[config.mk]
export PLATFORM = asap7
export DESIGN_NAME = servo_pwm_decoder
export DESIGN_NICKNAME = d
export VERILOG_FILES = /design/src/rtl/gate_pkg.sv /design/src/rtl/pwm_edge_sync.sv /design/src/rtl/servo_pwm_decoder.sv
export SDC_FILE = /design/constraint.sdc
export NUM_CORES = 1
export LEC_CHECK = 0
export BUFFER_PORTS_ARGS = -buffer_cell BUFx2_ASAP7_75t_R
export CAP_MARGIN = 20
export CORE_MARGIN = 1.5
export CORE_UTILIZATION = 44
export CORNER = BC
export CTS_CLUSTER_SIZE = 30
export DETAILED_ROUTE_END_ITERATION = 10
export GPL_TIMING_DRIVEN = 1
export PLACE_DENSITY = 0.75
export SYNTH_ARGS = -nofsm -noshare
export SYNTH_HDL_FRONTEND = slang
export SYNTH_SLANG_ARGS = --single-unit
[constraint.sdc]
# times in ps, capacitances in fF
create_clock -name clock_50MHz -period 535 [get_ports clock_50MHz]
set_input_delay 80.25 -clock clock_50MHz [delete_from_list [all_inputs] [get_ports clock_50MHz]]
set_output_delay 80.25 -clock clock_50MHz [all_outputs]
set_load 5 [all_outputs]
[src/rtl/gate_pkg.sv]
// ============================================================================
// Module      : gate_pkg
// Description : Shared servo PWM timing constants and decoder enumerations.
// Revision    : 1.0 - initial release
// ============================================================================
`default_nettype none

package gate_pkg;

    // Nominal timing in 50 MHz cycles, shared with the servo PWM generator.
    localparam int C_OPEN_WIDTH  = 80_000;
    localparam int C_CLOSE_WIDTH = 26_000;
    localparam int C_PERIOD      = 1_500_001;

    typedef enum logic [1:0] {
        IDLE = 2'd0,
        HIGH = 2'd1,
        LOW  = 2'd2
    } dec_state_t;

    typedef enum logic [1:0] {
        CLS_NONE  = 2'd0,
        CLS_OPEN  = 2'd1,
        CLS_CLOSE = 2'd2
    } pulse_cls_t;

endpackage

`default_nettype wire

[src/rtl/pwm_edge_sync.sv]
// ============================================================================
// Module      : pwm_edge_sync
// Description : Two-flop synchroniser with registered rise/fall strobes.
// Revision    : 1.0 - initial release
// ============================================================================
`default_nettype none

module pwm_edge_sync (
    input  logic clk,
    input  logic rst,
    input  logic din,
    output logic rise,
    output logic fall
);

    logic r_sync1;
    logic r_sync2;
    logic r_delay;
    logic [2:0] r_valid;

    // Strobes stay masked until the delay stage holds a real sample, so a line
    // already high at reset release is not mistaken for a rising edge.
    always_ff @(posedge clk or posedge rst) begin
        if (rst) begin
            r_sync1 <= 1'b0;
            r_sync2 <= 1'b0;
            r_delay <= 1'b0;
            r_valid <= 3'b000;
            rise    <= 1'b0;
            fall    <= 1'b0;
        end else begin
            r_sync1 <= din;
            r_sync2 <= r_sync1;
            r_delay <= r_sync2;
            r_valid <= {r_valid[1:0], 1'b1};
            rise    <= r_valid[2] &  r_sync2 & ~r_delay;
            fall    <= r_valid[2] & ~r_sync2 &  r_delay;
        end
    end

endmodule

`default_nettype wire

[src/rtl/servo_pwm_decoder.sv]
// ============================================================================
// Module      : servo_pwm_decoder
// Description : Measures servo PWM pulses and decodes debounced gate state.
// Revision    : 1.0 - initial release
// ============================================================================
`default_nettype none

module servo_pwm_decoder
    import gate_pkg::*;
#(
    parameter int CNT_W       = 22,
    parameter int OPEN_WIDTH  = C_OPEN_WIDTH,
    parameter int CLOSE_WIDTH = C_CLOSE_WIDTH,
    parameter int WIDTH_TOL   = 2_000,
    parameter int PERIOD      = C_PERIOD,
    parameter int PERIOD_TOL  = 15_000,
    parameter int TIMEOUT_CYC = 3_000_000,
    parameter int CONFIRM     = 2
) (
    input  logic             clock_50MHz,
    input  logic             reset,
    input  logic             pwm_in,
    output logic [CNT_W-1:0] pulse_width,
    output logic             width_valid,
    output logic             gate_open,
    output logic             gate_closed,
    output logic             pwm_error,
    output logic             signal_lost
);

    localparam int CONF_W = $clog2(CONFIRM + 1);
    localparam logic [CNT_W-1:0] OPEN_LO    = CNT_W'(OPEN_WIDTH - WIDTH_TOL);
    localparam logic [CNT_W-1:0] OPEN_HI    = CNT_W'(OPEN_WIDTH + WIDTH_TOL);
    localparam logic [CNT_W-1:0] CLOSE_LO   = CNT_W'(CLOSE_WIDTH - WIDTH_TOL);
    localparam logic [CNT_W-1:0] CLOSE_HI   = CNT_W'(CLOSE_WIDTH + WIDTH_TOL);
    localparam logic [CNT_W-1:0] PER_LO     = CNT_W'(PERIOD - PERIOD_TOL);
    localparam logic [CNT_W-1:0] PER_HI     = CNT_W'(PERIOD + PERIOD_TOL);
    localparam logic [CNT_W-1:0] TIMEOUT_M1 = CNT_W'(TIMEOUT_CYC - 1);
    localparam logic [CONF_W-1:0] CONF_MAX  = CONF_W'(CONFIRM);

    logic              w_rise;
    logic              w_fall;
    logic              w_timeout;
    dec_state_t        r_state;
    dec_state_t        w_state_nxt;
    logic [CNT_W-1:0]  r_hi_cnt;
    logic [CNT_W-1:0]  r_per_cnt;
    logic [CNT_W-1:0]  r_idle_cnt;
    logic [CONF_W-1:0] r_conf_cnt;
    logic [CONF_W-1:0] w_conf_nxt;
    pulse_cls_t        r_prev_cls;
    pulse_cls_t        w_cls;
    logic              r_per_bad;
    logic              w_per_ok;

    function automatic logic [CNT_W-1:0] sat_inc(input logic [CNT_W-1:0] v);
        return (v == '1) ? v : v + 1'b1;
    endfunction

    function automatic pulse_cls_t classify(input logic [CNT_W-1:0] w);
        if (w >= OPEN_LO && w <= OPEN_HI)
            return CLS_OPEN;
        else if (w >= CLOSE_LO && w <= CLOSE_HI)
            return CLS_CLOSE;
        else
            return CLS_NONE;
    endfunction

    pwm_edge_sync u_sync (
        .clk  (clock_50MHz),
        .rst  (reset),
        .din  (pwm_in),
        .rise (w_rise),
        .fall (w_fall)
    );

    // An edge in the same cycle always suppresses the timeout.
    assign w_timeout = !w_rise && !w_fall && (r_idle_cnt == TIMEOUT_M1);
    assign w_per_ok  = (r_per_cnt >= PER_LO) && (r_per_cnt <= PER_HI);
    assign w_cls     = classify(r_hi_cnt);

    always_comb begin
        w_conf_nxt = CONF_W'(1);
        if (w_cls == r_prev_cls)
            w_conf_nxt = (r_conf_cnt == CONF_MAX) ? r_conf_cnt : r_conf_cnt + 1'b1;
    end

    always_ff @(posedge clock_50MHz or posedge reset) begin
        if (reset)
            r_state <= IDLE;
        else
            r_state <= w_state_nxt;
    end

    always_comb begin
        w_state_nxt = r_state;
        case (r_state)
            IDLE:    if (w_rise) w_state_nxt = HIGH;
            HIGH:    if (w_fall) w_state_nxt = LOW;
            LOW:     if (w_rise) w_state_nxt = HIGH;
            default: w_state_nxt = IDLE;
        endcase
        if (w_timeout)
            w_state_nxt = IDLE;
    end

    // A rise seen in LOW always has a recorded previous rise; a rise in IDLE
    // (after reset or timeout) never does, so it skips the period check.
    always_ff @(posedge clock_50MHz or posedge reset) begin
        if (reset) begin
            r_hi_cnt    <= '0;
            r_per_cnt   <= '0;
            r_idle_cnt  <= '0;
            r_conf_cnt  <= '0;
            r_prev_cls  <= CLS_NONE;
            r_per_bad   <= 1'b0;
            pulse_width <= '0;
            width_valid <= 1'b0;
            gate_open   <= 1'b0;
            gate_closed <= 1'b0;
            pwm_error   <= 1'b0;
            signal_lost <= 1'b0;
        end else begin
            width_valid <= 1'b0;
            r_idle_cnt  <= (w_rise || w_fall) ? '0 : sat_inc(r_idle_cnt);
            r_per_cnt   <= sat_inc(r_per_cnt);
            r_hi_cnt    <= sat_inc(r_hi_cnt);

            if (w_rise) begin
                r_hi_cnt    <= CNT_W'(1);
                r_per_cnt   <= CNT_W'(1);
                signal_lost <= 1'b0;
            end

            case (r_state)
                IDLE: begin
                    if (w_rise)
                        r_per_bad <= 1'b0;
                end
                HIGH: begin
                    if (w_fall) begin
                        pulse_width <= r_hi_cnt;
                        width_valid <= 1'b1;
                        if (w_cls == CLS_NONE) begin
                            pwm_error  <= 1'b1;
                            r_conf_cnt <= '0;
                            r_prev_cls <= CLS_NONE;
                        end else begin
                            r_conf_cnt <= w_conf_nxt;
                            r_prev_cls <= w_cls;
                            if (w_conf_nxt == CONF_MAX) begin
                                gate_open   <= (w_cls == CLS_OPEN);
                                gate_closed <= (w_cls == CLS_CLOSE);
                            end
                            if (!r_per_bad)
                                pwm_error <= 1'b0;
                        end
                    end
                end
                LOW: begin
                    if (w_rise) begin
                        r_per_bad <= !w_per_ok;
                        if (!w_per_ok)
                            pwm_error <= 1'b1;
                    end
                end
                default: ;
            endcase

            if (w_timeout) begin
                signal_lost <= 1'b1;
                gate_open   <= 1'b0;
                gate_closed <= 1'b0;
                r_conf_cnt  <= '0;
            end
        end
    end

endmodule

`default_nettype wire
# Word level (Yosys, flattened, before mapping)
# Index checks and enable logic that the tools add are counted.
# op_classes
addsub	4
magnitude_cmp	6
n_eq_ne	22
mux	41
n_bitwise	6
reduce_logical	24
# op_table
operator	count
2-to-1 mux 22 bit	6
== test 22 bit, second input constant	4
adder 22 x 1 -> 22 bit, second input constant	3
2-to-1 mux 2 bit	12
>= comparator 22 x 15 -> 1 bit, second input constant	1
>= comparator 22 x 17 -> 1 bit, second input constant	1
>= comparator 22 x 21 -> 1 bit, second input constant	1
<= comparator 22 x 15 -> 1 bit, second input constant	1
<= comparator 22 x 17 -> 1 bit, second input constant	1
<= comparator 22 x 21 -> 1 bit, second input constant	1
2-to-1 mux 1 bit	20
nonzero test 2 bit	6
inequality test 2 x 1 -> 1 bit, second input constant	5
== test 2 bit, second input constant	4
inequality test 2 bit, second input constant	3
AND reduction 2 bit	3
logical AND 1 bit	5
AND reduction 5 bit	1
AND 1 bit	4
== test 2 x 1 -> 1 bit, second input constant	2
zero test 2 bit	2
case mux 1 bit (2 select lines)	2
case mux 2 bit (2 select lines)	1
AND reduction 4 bit	1
other kinds (10)	13
# totals
reg_bits	108
input_bits	3
out_inout_bits	27

# Longest topological paths before layout
# Gate-level depths: netlist of the first run.
# logic_depth
ltp_word	12
ltp_mapped	10

# Hierarchy
# A second synthesis of the first run with hierarchy kept.
# hier_totals
hier_cells	569
area_unflattened_um2	84.928
# by_module_without_submodules
module	n_inst	cells_per_inst	area_each_um2	seq_area_each_um2
servo_pwm_decoder	1	549	81.225	37.908
pwm_edge_sync	1	20	3.703	3.033

# Least setup slack after synthesis of the first run
# Ideal clock, no wire load.
# synth_path
kind	reg-to-reg
startpoint	register r_hi_cnt[4]
endpoint	register r_hi_cnt[17]
arrival_ps	278.3
slack_ps	242.0
path_stages_with_launch	10
n_path_buf	2
synth_period_minus_slack_ps	293.0
path_cell_list	DFFASRHQNx1 OR5x1 OR5x1 BUFx3 OR4x1 OR3x2 NOR2x2 BUFx6f AO21x1 OA21x2
# synth_via
elab_chain_cells	3
elab_cells_between_ends	5
# synth_rtl
item	line	rtl
start: declaration	servo_pwm_decoder.sv:46	logic [CNT_W-1:0] r_hi_cnt;
start signal: assignment	servo_pwm_decoder.sv:127	r_hi_cnt <= sat_inc(r_hi_cnt);
adder 22 x 1 -> 22 bit	servo_pwm_decoder.sv:57	return (v == '1) ? v : v + 1'b1;
2-to-1 mux 22 bit	servo_pwm_decoder.sv:57	
2-to-1 mux 22 bit	servo_pwm_decoder.sv:129	if (w_rise) begin
# Parallel ways exist; a longest one is shown, timed or not. The select of a mux whose other input is x is not followed.
# A chain may end at the register's enable or synchronous reset.

# Worst setup path in the final report of the first run
# layout_path
startpoint	register r_hi_cnt[0]
endpoint	register r_hi_cnt[17]
# Same word-level chain as after synthesis.

==> flow_summary.yaml, run 1 <==
pwr:
  pwr-share-comb_pct: 33.7
  power.density_mw_per_mm2: 8290
  p_sw_uw: 294
  power_frac_seq_pct: 44.8
  vdd_drop_max_mv: 2.18
  leakage_nw: 43.1
  p_int_uw: 464
  switching_share_pct: 38.8
  p_clk_share_pct: 21.5
cells_and_area:
  syn_to_final_growth_pct: 12.1
  drive_gt1_share_pct: 25.0
  ff_latch_area_sq_um: 40.9
  fin_nets: 667
  final_cell_area_sq_um: 91.5
  multi_input_area_sq_um: 35.7
  diodes: 0
  final_common_cell: "TIEHIx1"
  final_cell_mix: "109 x TIEHIx1, 108 x DFFASRHQNx1, 60 x INVx1"
  nFillCells: 891
grt:
  grt_pass1_vias: 4808
  grt_pass1_wl_um: 2230
  gr-total-overflow: 0
  grt_usage_pct: 5.88
  grt_start_max_net_pins: 70
yosys:
  synthXorXnorAreaFrac_pct: 6.88
  synth_adder_area_share_pct: 0
  synth_comb_area_leader: "simple AND/OR/NAND/NOR gates"
  synth_area_sq_um: 81.6
  ys_warn_count: 1
  ys_seq_area_share_pct: 50.2
  synthCells: 542
  synthDistinctLibCells: 33
  yosys_most_used_dff: "DFFASRHQNx1"
  synth-simple-area-share_pct: 23.3
  ys_seq_elements: 108
  syn_area_per_cell_sq_um: 0.151
  synthArstFlopShare_pct: 100
  synth_compound_area_share_pct: 13.6
timing:
  tightestPinTransition_ps: 145
  finalHoldViolations: 0
  max_slew_margin_pct: 54.6
  finalSetupViolCount: 0
  clock_skew_ps: 4.11
  min_period_ps: 328
  post-route-period-util_pct: 61.3
  tns_ps: 0
  rsz0062_at_grt: "false"
  slew_viol_final: 0
  fmaxAchievable_ghz: 3.05
critical_path:
  startpoint: "r_hi_cnt[0]"
  cp-start-kind: "flip-flop"
  cp.required_ps: 573
  crit_arrival_ps: 366
  critPathMaxFanout: 20
  cp-end-kind: "flip-flop"
  rr_startpoint: "r_hi_cnt[0]"
  critical_path_class: "reg2reg"
clock_tree:
  cts-resized-gates: 0
  cts-root-buf: "BUFx4"
  cts_sinks: 108
  clk_latency_ps: 51
  cts_setup_buffers: 0
  hold_buffers: 0
  cts.clk_slew.worst_paths_ps: 25
  cts_buffers: 9
  h-tree-depth: 3
  clockBufferDepth: 2
  cts_tree: "done"
routing:
  drt_wl_total_um: 1330
  wl_per_cell_um: 1.73
  via_per_inst: 6.82
  wl_m3_um: 682
  wl_m4_um: 93
  drt_iter0_drc: 227
  drc: 0
  ant_nets: 0
  num_vias: 5247
  wl_m2_um: 523
  first_pass_iters: 4
floorplanning:
  die_height_um: 16.6
  initial_core_util_pct: 44.4
  ioPinCount: 30
  die_x_um: 16.6
  core-area_sq_um: 184
  rows: 50
  dieArea_sq_um: 276
placement:
  place_area_sq_um: 89.4
  gp_congestion: 0.541
  portBuffers: 29
  hpwlAfterDp_um: 945
run:
  drv_cap: 0
min_path:
  hold_path_startpoint: "pwm_in"
  min_path_type: "in2reg"
run_status:
  status: "completed"
-- Yosys cell counts, types with 3 or more instances --
cell | n | area, sq um
OR4x1 | 18 | 1.84
AND3x1 | 26 | 2.27
OR3x1 | 33 | 2.89
NOR3x1 | 3 | 0.481
OA211x2 | 4 | 0.467
XOR2x2 | 25 | 4.01
OR5x1 | 7 | 0.816
BUFx2 | 25 | 1.82
AND5x1 | 8 | 0.933
AO21x1 | 36 | 3.15
OA21x2 | 31 | 3.16
DFFASRHQNx1 | 108 | 40.9
INVx1 | 61 | 2.67
AND2x2 | 20 | 1.75
AND4x1 | 11 | 1.12
NAND2x1 | 34 | 2.97
OR2x2 | 23 | 2.01
XNOR2x2 | 10 | 1.60
NOR2x1 | 17 | 1.49
AOI21x1 | 8 | 0.933
OAI21x1 | 18 | 2.10
-- registers in the layout, indices dropped and copies added (netlist names) --
signal and cells:
u_sync.r_sync1 1, u_sync.r_valid 3, r_conf_cnt 2, u_sync.r_sync2 1, width_valid 1, u_sync.fall 1
u_sync.r_delay 1, r_per_cnt 22, pwm_error 1, gate_closed 1, gate_open 1, r_prev_cls 2
r_idle_cnt 22, pulse_width 22, r_state 2, r_hi_cnt 22, signal_lost 1, u_sync.rise 1
r_per_bad 1
-- kinds of logic (layout without fill, tap and decap cells) --
| group | count (synthesis) | after routing |
|---|---|---|
| other | 1 | 109 |
| AO/OA/AOI/OAI | 105 | 105 |
| buffers and inverters | 90 | 109 |
| flip-flops | 108 | 108 |
| XOR/XNOR | 35 | 35 |
| AND/OR/NAND/NOR | 203 | 203 |
-- power groups by stage --
| stage | Sequential (mW) | Combinational [mW] | Clock (mW) |
|---|---|---|---|
| after floorplan | 0.339 | 0.211 | 0 |
| after global placement | 0.345 | 0.255 | 0 |
| after detailed placement | 0.347 | 0.257 | 0 |
| after CTS | 0.340 | 0.258 | 0.166 |
| after global routing | 0.343 | 0.267 | 0.174 |
| final | 0.340 | 0.256 | 0.163 |
-- area by class of cell --
type                            instances  share of cell area, %
Clock buffer                            9                   1.00
Clock inverter                          7                   1.23
Inverter                               61                   2.93
Multi-Input combinational cell        343                   39.0
Sequential cell                       108                   44.8
Tap cell                              100                   3.19
Tie cell                              109                   5.21
Timing Repair Buffer                   32                   2.66
-- path summary, 6_finish.rpt --
path	slack, ps	cells past startpoint	endpoint
min in group asynchronous	54	2	pulse_width[8]
worst max-delay path	207	7	r_hi_cnt[17]
worst max register to register	207	7	r_hi_cnt[17]
worst min-delay path	26	1	u_sync.r_sync1
max in group asynchronous	377	3	r_idle_cnt[15]
worst min register to register	30	1	u_sync.r_sync2
-- routing by layer --
layer	track usage, %	part of all wire (%)
M3	12.0	51
M6	0	0
M2	13.5	39
M4	1.06	7.0
M5	2.07	2.6
M7	0	0
-- metrics by stage --
stage / utilization [%] / hold WS, ps / power (mW) / std cells / setup WS [ps]
global route: 49.8 / 22.0 / 0.784 / 769 / 202
CTS: 49.8 / 23.3 / 0.764 / 769 / 212
detailed placement: 48.7 / 31.4 / 0.604 / 753 / 218
global placement: 48.7 / 31.2 / 0.600 / 753 / 221
finish: 49.8 / 25.6 / 0.759 / 769 / 207
floorplan: - / 30.8 / 0.550 / 650 / 242
-- critical path: stages (launching register included) --
cell         delay [ps]
DFFASRHQNx1          63
OR5x1                49
OR5x1                53
OR4x1                41
OR3x2                38
NOR2x2               29
AO21x1               19
OA21x2               15
(Power assumes the default switching activity.)
==> run 2: changes to the inputs <==
--- a/config.mk
+++ b/config.mk
@@ -13,7 +13,7 @@
 export CTS_CLUSTER_SIZE = 30
 export DETAILED_ROUTE_END_ITERATION = 10
 export GPL_TIMING_DRIVEN = 1
-export PLACE_DENSITY = 0.75
+export PLACE_DENSITY = 0.77
 export SYNTH_ARGS = -nofsm -noshare
 export SYNTH_HDL_FRONTEND = slang
 export SYNTH_SLANG_ARGS = --single-unit
==> constraint.sdc (replaced) <==
# times in ps, capacitances in fF
create_clock -name clock_50MHz -period 268 [get_ports clock_50MHz]
set_input_delay 40.2 -clock clock_50MHz [delete_from_list [all_inputs] [get_ports clock_50MHz]]
set_output_delay 40.2 -clock clock_50MHz [all_outputs]
set_load 5 [all_outputs]
==> run 2 against run 1 <==
  * Die area did not move
  * Final area rose by 3.6%
  * Final cell count increased by 5.1%
  * Utilization is 1.8 points higher
  * Clock power grew 120%
  * Worst hold slack lost 16 ps
  * Sequential cell count unchanged
  * Register-to-register slack lost 200 ps
  * Critical path type unchanged
  * Highest routed layer unchanged
==> flow_summary.yaml, run 2 (synthesis results as in run 1) <==
timing:
  max_slew_margin_pct: 43.6
  finalHoldViolations: 0
  post-route-period-util_pct: 96.0
  min_period_ps: 257
  finalSetupViolCount: 0
  slew_viol_final: 0
  tightestPinTransition_ps: 180
  rsz0062_at_grt: "false"
  fmaxAchievable_ghz: 3.89
  whs_ps: 9.31
  clock_skew_ps: 4.18
floorplanning:
  rows: 50
  dieArea_sq_um: 276
  die_x_um: 16.6
  initial_core_util_pct: 44.4
  core-area_sq_um: 184
  ioPinCount: 30
  die_height_um: 16.6
clock_tree:
  cts.clk_slew.worst_paths_ps: 22
  clockBufferDepth: 2
  h-tree-depth: 3
  clk_latency_ps: 50
  cts_sinks: 108
  cts-root-buf: "BUFx4"
  cts_buffers: 9
  cts_tree: "done"
  cts_setup_buffers: 0
cells_and_area:
  drive_gt1_share_pct: 29.0
  final_cell_area_sq_um: 94.7
  multi_input_area_sq_um: 35.8
  ff_latch_area_sq_um: 40.9
  final_cell_mix: "109 x TIEHIx1, 108 x DFFASRHQNx1, 60 x INVx1"
  nFillCells: 862
  diodes: 0
  syn_to_final_growth_pct: 16.1
  final_common_cell: "TIEHIx1"
  fin_nets: 706
routing:
  ant_nets: 0
  drt_wl_total_um: 1370
  drc: 0
  drt_iter0_drc: 143
  num_vias: 5384
  wl_per_cell_um: 1.70
  via_per_inst: 6.66
  first_pass_iters: 4
critical_path:
  crit_arrival_ps: 297
  reg2reg_slack_ps: 11
  cp-end-kind: "flip-flop"
  cp-start-kind: "flip-flop"
  critPathMaxFanout: 6
  critical_path_class: "reg2reg"
  cp.required_ps: 308
grt:
  grt_start_max_net_pins: 94
  grt_usage_pct: 6.08
  busiest_layer: "M2"
  use_m3_pct: 12.8
  grt_pass1_wl_um: 2310
  grt_use_m4_pct: 1.08
  grtUsagem2_pct: 13.8
  gr-total-overflow: 0
  grt_pass1_vias: 4987
placement:
  hpwlAfterDp_um: 975
  gp_congestion: 0.548
  portBuffers: 29
  place_area_sq_um: 92.6
pwr:
  power_mw: 1.58
  vdd_drop_max_mv: 4.44
  power.density_mw_per_mm2: 16700
  leakage_nw: 48.2
run:
  drv_cap: 0
min_path:
  min_path_type: "in2async"
run_status:
  status: "completed"
==> run 2: cell count changes in the layout (fill, tap and decap cells not counted), sizes merged <==
cell,delta
BUF,+43
INV,-3
NOR2,+1
CKINVDC,-2
==> run 2: worst paths after layout <==
path	startpoint	to	cells past startpoint
max	r_idle_cnt[10]	r_idle_cnt[18]	7
min	reset	r_idle_cnt[15]	3
max reg2reg	r_idle_cnt[10]	r_idle_cnt[18]	7
min reg2reg	u_sync.r_sync1	u_sync.r_sync2	1
max in group asynchronous	reset	u_sync.rise	4
min in group clock_50MHz	pwm_in	u_sync.r_sync1	3
==> run 2: per-layer routing <==
metal / wire, um / vias to the layer above
M6: 0 / 0
M1: - / 2039
M7: 0 / -
M2: 516 / 2998
M5: 27 / 0
M3: 719 / 316
M4: 108 / 31
==> run 2: critical path, cell delays in order, from the launching register on <==
cell	delay (ps)
DFFASRHQNx1	54
OR4x1	44
OR3x1	34
OR3x1	28
NOR2x1	16
OR5x1	27
XOR2x2	27
AND2x2	14
==> run 2: repair_timing <==
action / in CTS / in global routing
gates resized for setup: 0 / 0
endpoints found under the hold margin: 16 / 0
endpoints found under the setup margin: 0 / 1
hold buffers: 3 / 0
==> run 2: power by group <==
part / internal [mW] / switching (mW) / leakage [nW] / total, mW
combinational: 0.262 / 0.314 / 35.2 / 0.575
sequential: 0.590 / 0.0562 / 11.5 / 0.646
clock: 0.162 / 0.195 / 1.51 / 0.357
==> run 2: through the flow <==
stage | setup WS [ps] | cells | utilization [%] | TNS, ps
2_1_floorplan | -22.2 | 650 | - | -237
3_3_place_gp | 18.6 | 788 | 50.4 | 0
3_5_place_dp | 13.5 | 788 | 50.4 | 0
6_report | 10.8 | 808 | 51.6 | 0
4_1_cts | 6.97 | 807 | 51.5 | 0
5_1_grt | 4.07 | 808 | 51.6 | 0
==> run 2: area by class of cell <==
type,count,area share (%)
clock buffers,14,1.80
clock inverters,2,0.185
inverters,61,2.83
multi-input cells,344,37.8
flip-flops and latches,108,43.2
well taps,100,3.08
tie cells,109,5.03
repair buffers,70,6.09
==> run 3: changes to the inputs <==
--- a/config.mk
+++ b/config.mk
@@ -7,13 +7,15 @@
 export LEC_CHECK = 0
 export BUFFER_PORTS_ARGS = -buffer_cell BUFx2_ASAP7_75t_R
 export CAP_MARGIN = 20
+export CELL_PAD_IN_SITES_DETAIL_PLACEMENT = 1
+export CELL_PAD_IN_SITES_GLOBAL_PLACEMENT = 1
 export CORE_MARGIN = 1.5
 export CORE_UTILIZATION = 44
 export CORNER = BC
 export CTS_CLUSTER_SIZE = 30
 export DETAILED_ROUTE_END_ITERATION = 10
 export GPL_TIMING_DRIVEN = 1
-export PLACE_DENSITY = 0.77
+export PLACE_DENSITY = 0.88
 export SYNTH_ARGS = -nofsm -noshare
 export SYNTH_HDL_FRONTEND = slang
 export SYNTH_SLANG_ARGS = --single-unit
==> run 3 against run 2 <==
  * Worst hold slack worse by 5.6 ps
  * Critical endpoint unchanged
  * Routed wire length is 13% higher
  * Critical path type unchanged
  * Critical path depth stayed put
  * Register-to-register slack worse by 2 ps
  * Largest power group unchanged
  * Sequential power is 0.8% higher
  * Highest routed layer unchanged
  * Global-route usage is 0.81 points higher
  * Utilization is 0.17 points higher
  * Combinational power hardly changed
==> flow_summary.yaml, run 3 (synthesis results as in run 1) <==
run_status:
  status: "completed"
grt:
  gr-total-overflow: 0
  grt_pass1_wl_um: 2570
  grt_pass1_vias: 5276
  grt_usage_pct: 6.89
  grt_start_max_net_pins: 52
floorplanning:
  die_x_um: 16.6
  ioPinCount: 30
  die_height_um: 16.6
  dieArea_sq_um: 276
  initial_core_util_pct: 44.4
  core-area_sq_um: 184
  rows: 50
clock_tree:
  cts_tree: "done"
  cts_buffers: 9
  cts.clk_slew.worst_paths_ps: 25
  clockBufferDepth: 2
  cts-root-buf: "BUFx4"
  cts-resized-gates: 0
  h-tree-depth: 3
  cts_sinks: 108
  clk_latency_ps: 52
cells_and_area:
  drive_gt1_share_pct: 29.2
  fin_nets: 707
  fin_util_pct: 51.7
  final_cell_area_sq_um: 95.1
  nFillCells: 1205
  syn_to_final_growth_pct: 16.4
  final_cell_mix: "109 x TIEHIx1, 108 x DFFASRHQNx1, 60 x INVx1"
  diodes: 0
  final_common_cell: "TIEHIx1"
timing:
  rsz0062_at_grt: "false"
  post-route-period-util_pct: 96.7
  min_period_ps: 259
  clock_skew_ps: 5.21
  slew_viol_final: 0
  finalSetupViolCount: 0
  max_slew_margin_pct: 60.2
  finalHoldViolations: 0
  worst_slack_ps: 8.76
  tightestPinTransition_ps: 127
  fmaxAchievable_ghz: 3.86
  whs_ps: 3.75
  tns_ps: 0
critical_path:
  cp-end-kind: "flip-flop"
  cp.required_ps: 308
  rr_startpoint: "r_idle_cnt[11]"
  critical_path_class: "reg2reg"
  critPathMaxFanout: 6
  crit_arrival_ps: 299
  reg2reg_depth: 7
  r2r_end: "r_idle_cnt[18]"
  reg2reg_slack_ps: 9
  cp-start-kind: "flip-flop"
routing:
  drt_iter0_drc: 126
  via_per_inst: 6.81
  drc: 0
  drt_wl_total_um: 1560
  wl_per_cell_um: 1.92
  first_pass_iters: 4
  ant_nets: 0
  num_vias: 5506
pwr:
  power.density_mw_per_mm2: 16600
  vdd_drop_max_mv: 5.03
  power_frac_seq_pct: 41.2
  leakage_nw: 48.4
  p_int_uw: 990
  switching_share_pct: 37.4
  pwr-share-comb_pct: 36.6
  p_clk_share_pct: 22.3
  p_sw_uw: 591
placement:
  gp_congestion: 0.568
  preCtsSetupSlack_ps: 14.3
  portBuffers: 29
  place_area_sq_um: 92.9
  hpwlAfterDp_um: 1160
min_path:
  min_path_type: "in2async"
run:
  drv_cap: 0
==> run 3: changes by cell type in the layout (fill, tap and decap cells not counted), sizes merged <==
cell and change:
INV +2, BUF -1, CKINVDC +1, NOR2 -1
==> run 3: worst max path at each step <==
stage	startpoint	end	slack, ps
finish	r_idle_cnt[11]	r_idle_cnt[18]	9
floorplan	r_hi_cnt[0]	r_hi_cnt[17]	-22
CTS	r_idle_cnt[2]	r_idle_cnt[12]	13
global placement	r_idle_cnt[2]	r_idle_cnt[12]	21
global route	r_idle_cnt[11]	r_idle_cnt[18]	6
detailed placement	r_idle_cnt[11]	r_idle_cnt[18]	14
==> run 3: final cells by class <==
cell class	count	area (sq um)	area share (%)
flip-flops and latches	108	40.9	43.1
clock buffers	11	1.33	1.40
well taps	100	2.92	3.07
multi-input cells	343	35.7	37.5
clock inverters	5	0.714	0.752
inverters	61	2.68	2.82
tie cells	109	4.77	5.02
repair buffers	72	6.02	6.33
==> run 3: per-layer routing <==
layer | global-route usage [%] | wire (um)
M5 | 1.75 | 29
M2 | 15.2 | 570
M7 | 0 | 0
M6 | 0 | 0
M3 | 15.2 | 856
M4 | 1.11 | 99
==> run 3: critical path, stage by stage (launching register included) <==
cell and delay (ps):
DFFASRHQNx1 55, OR4x1 45, OR3x1 34, OR3x1 29, NOR2x1 16, OR5x1 26
XOR2x2 27, AND2x2 14
==> run 3: repair_timing <==
item / 4_1_cts / 5_1_grt
endpoints found under the hold margin: 1 / 0
hold buffers: 2 / 0
setup buffers: 0 / 0
==> run 3: power groups by stage <==
stage                     registers (mW)  clock network (mW)  logic (mW)
final                              0.651               0.352       0.578
after floorplan                    0.677                   0       0.421
after detailed placement           0.666                   0       0.580
after global placement             0.663                   0       0.569
after global routing               0.659               0.371       0.604
after CTS                          0.652               0.356       0.584
==> run 3: through the flow <==
step,power (mW),std cells
3_5_place_dp,1.25,791
6_report,1.58,809
2_1_floorplan,1.10,650
5_1_grt,1.63,809
4_1_cts,1.59,809
3_3_place_gp,1.23,791
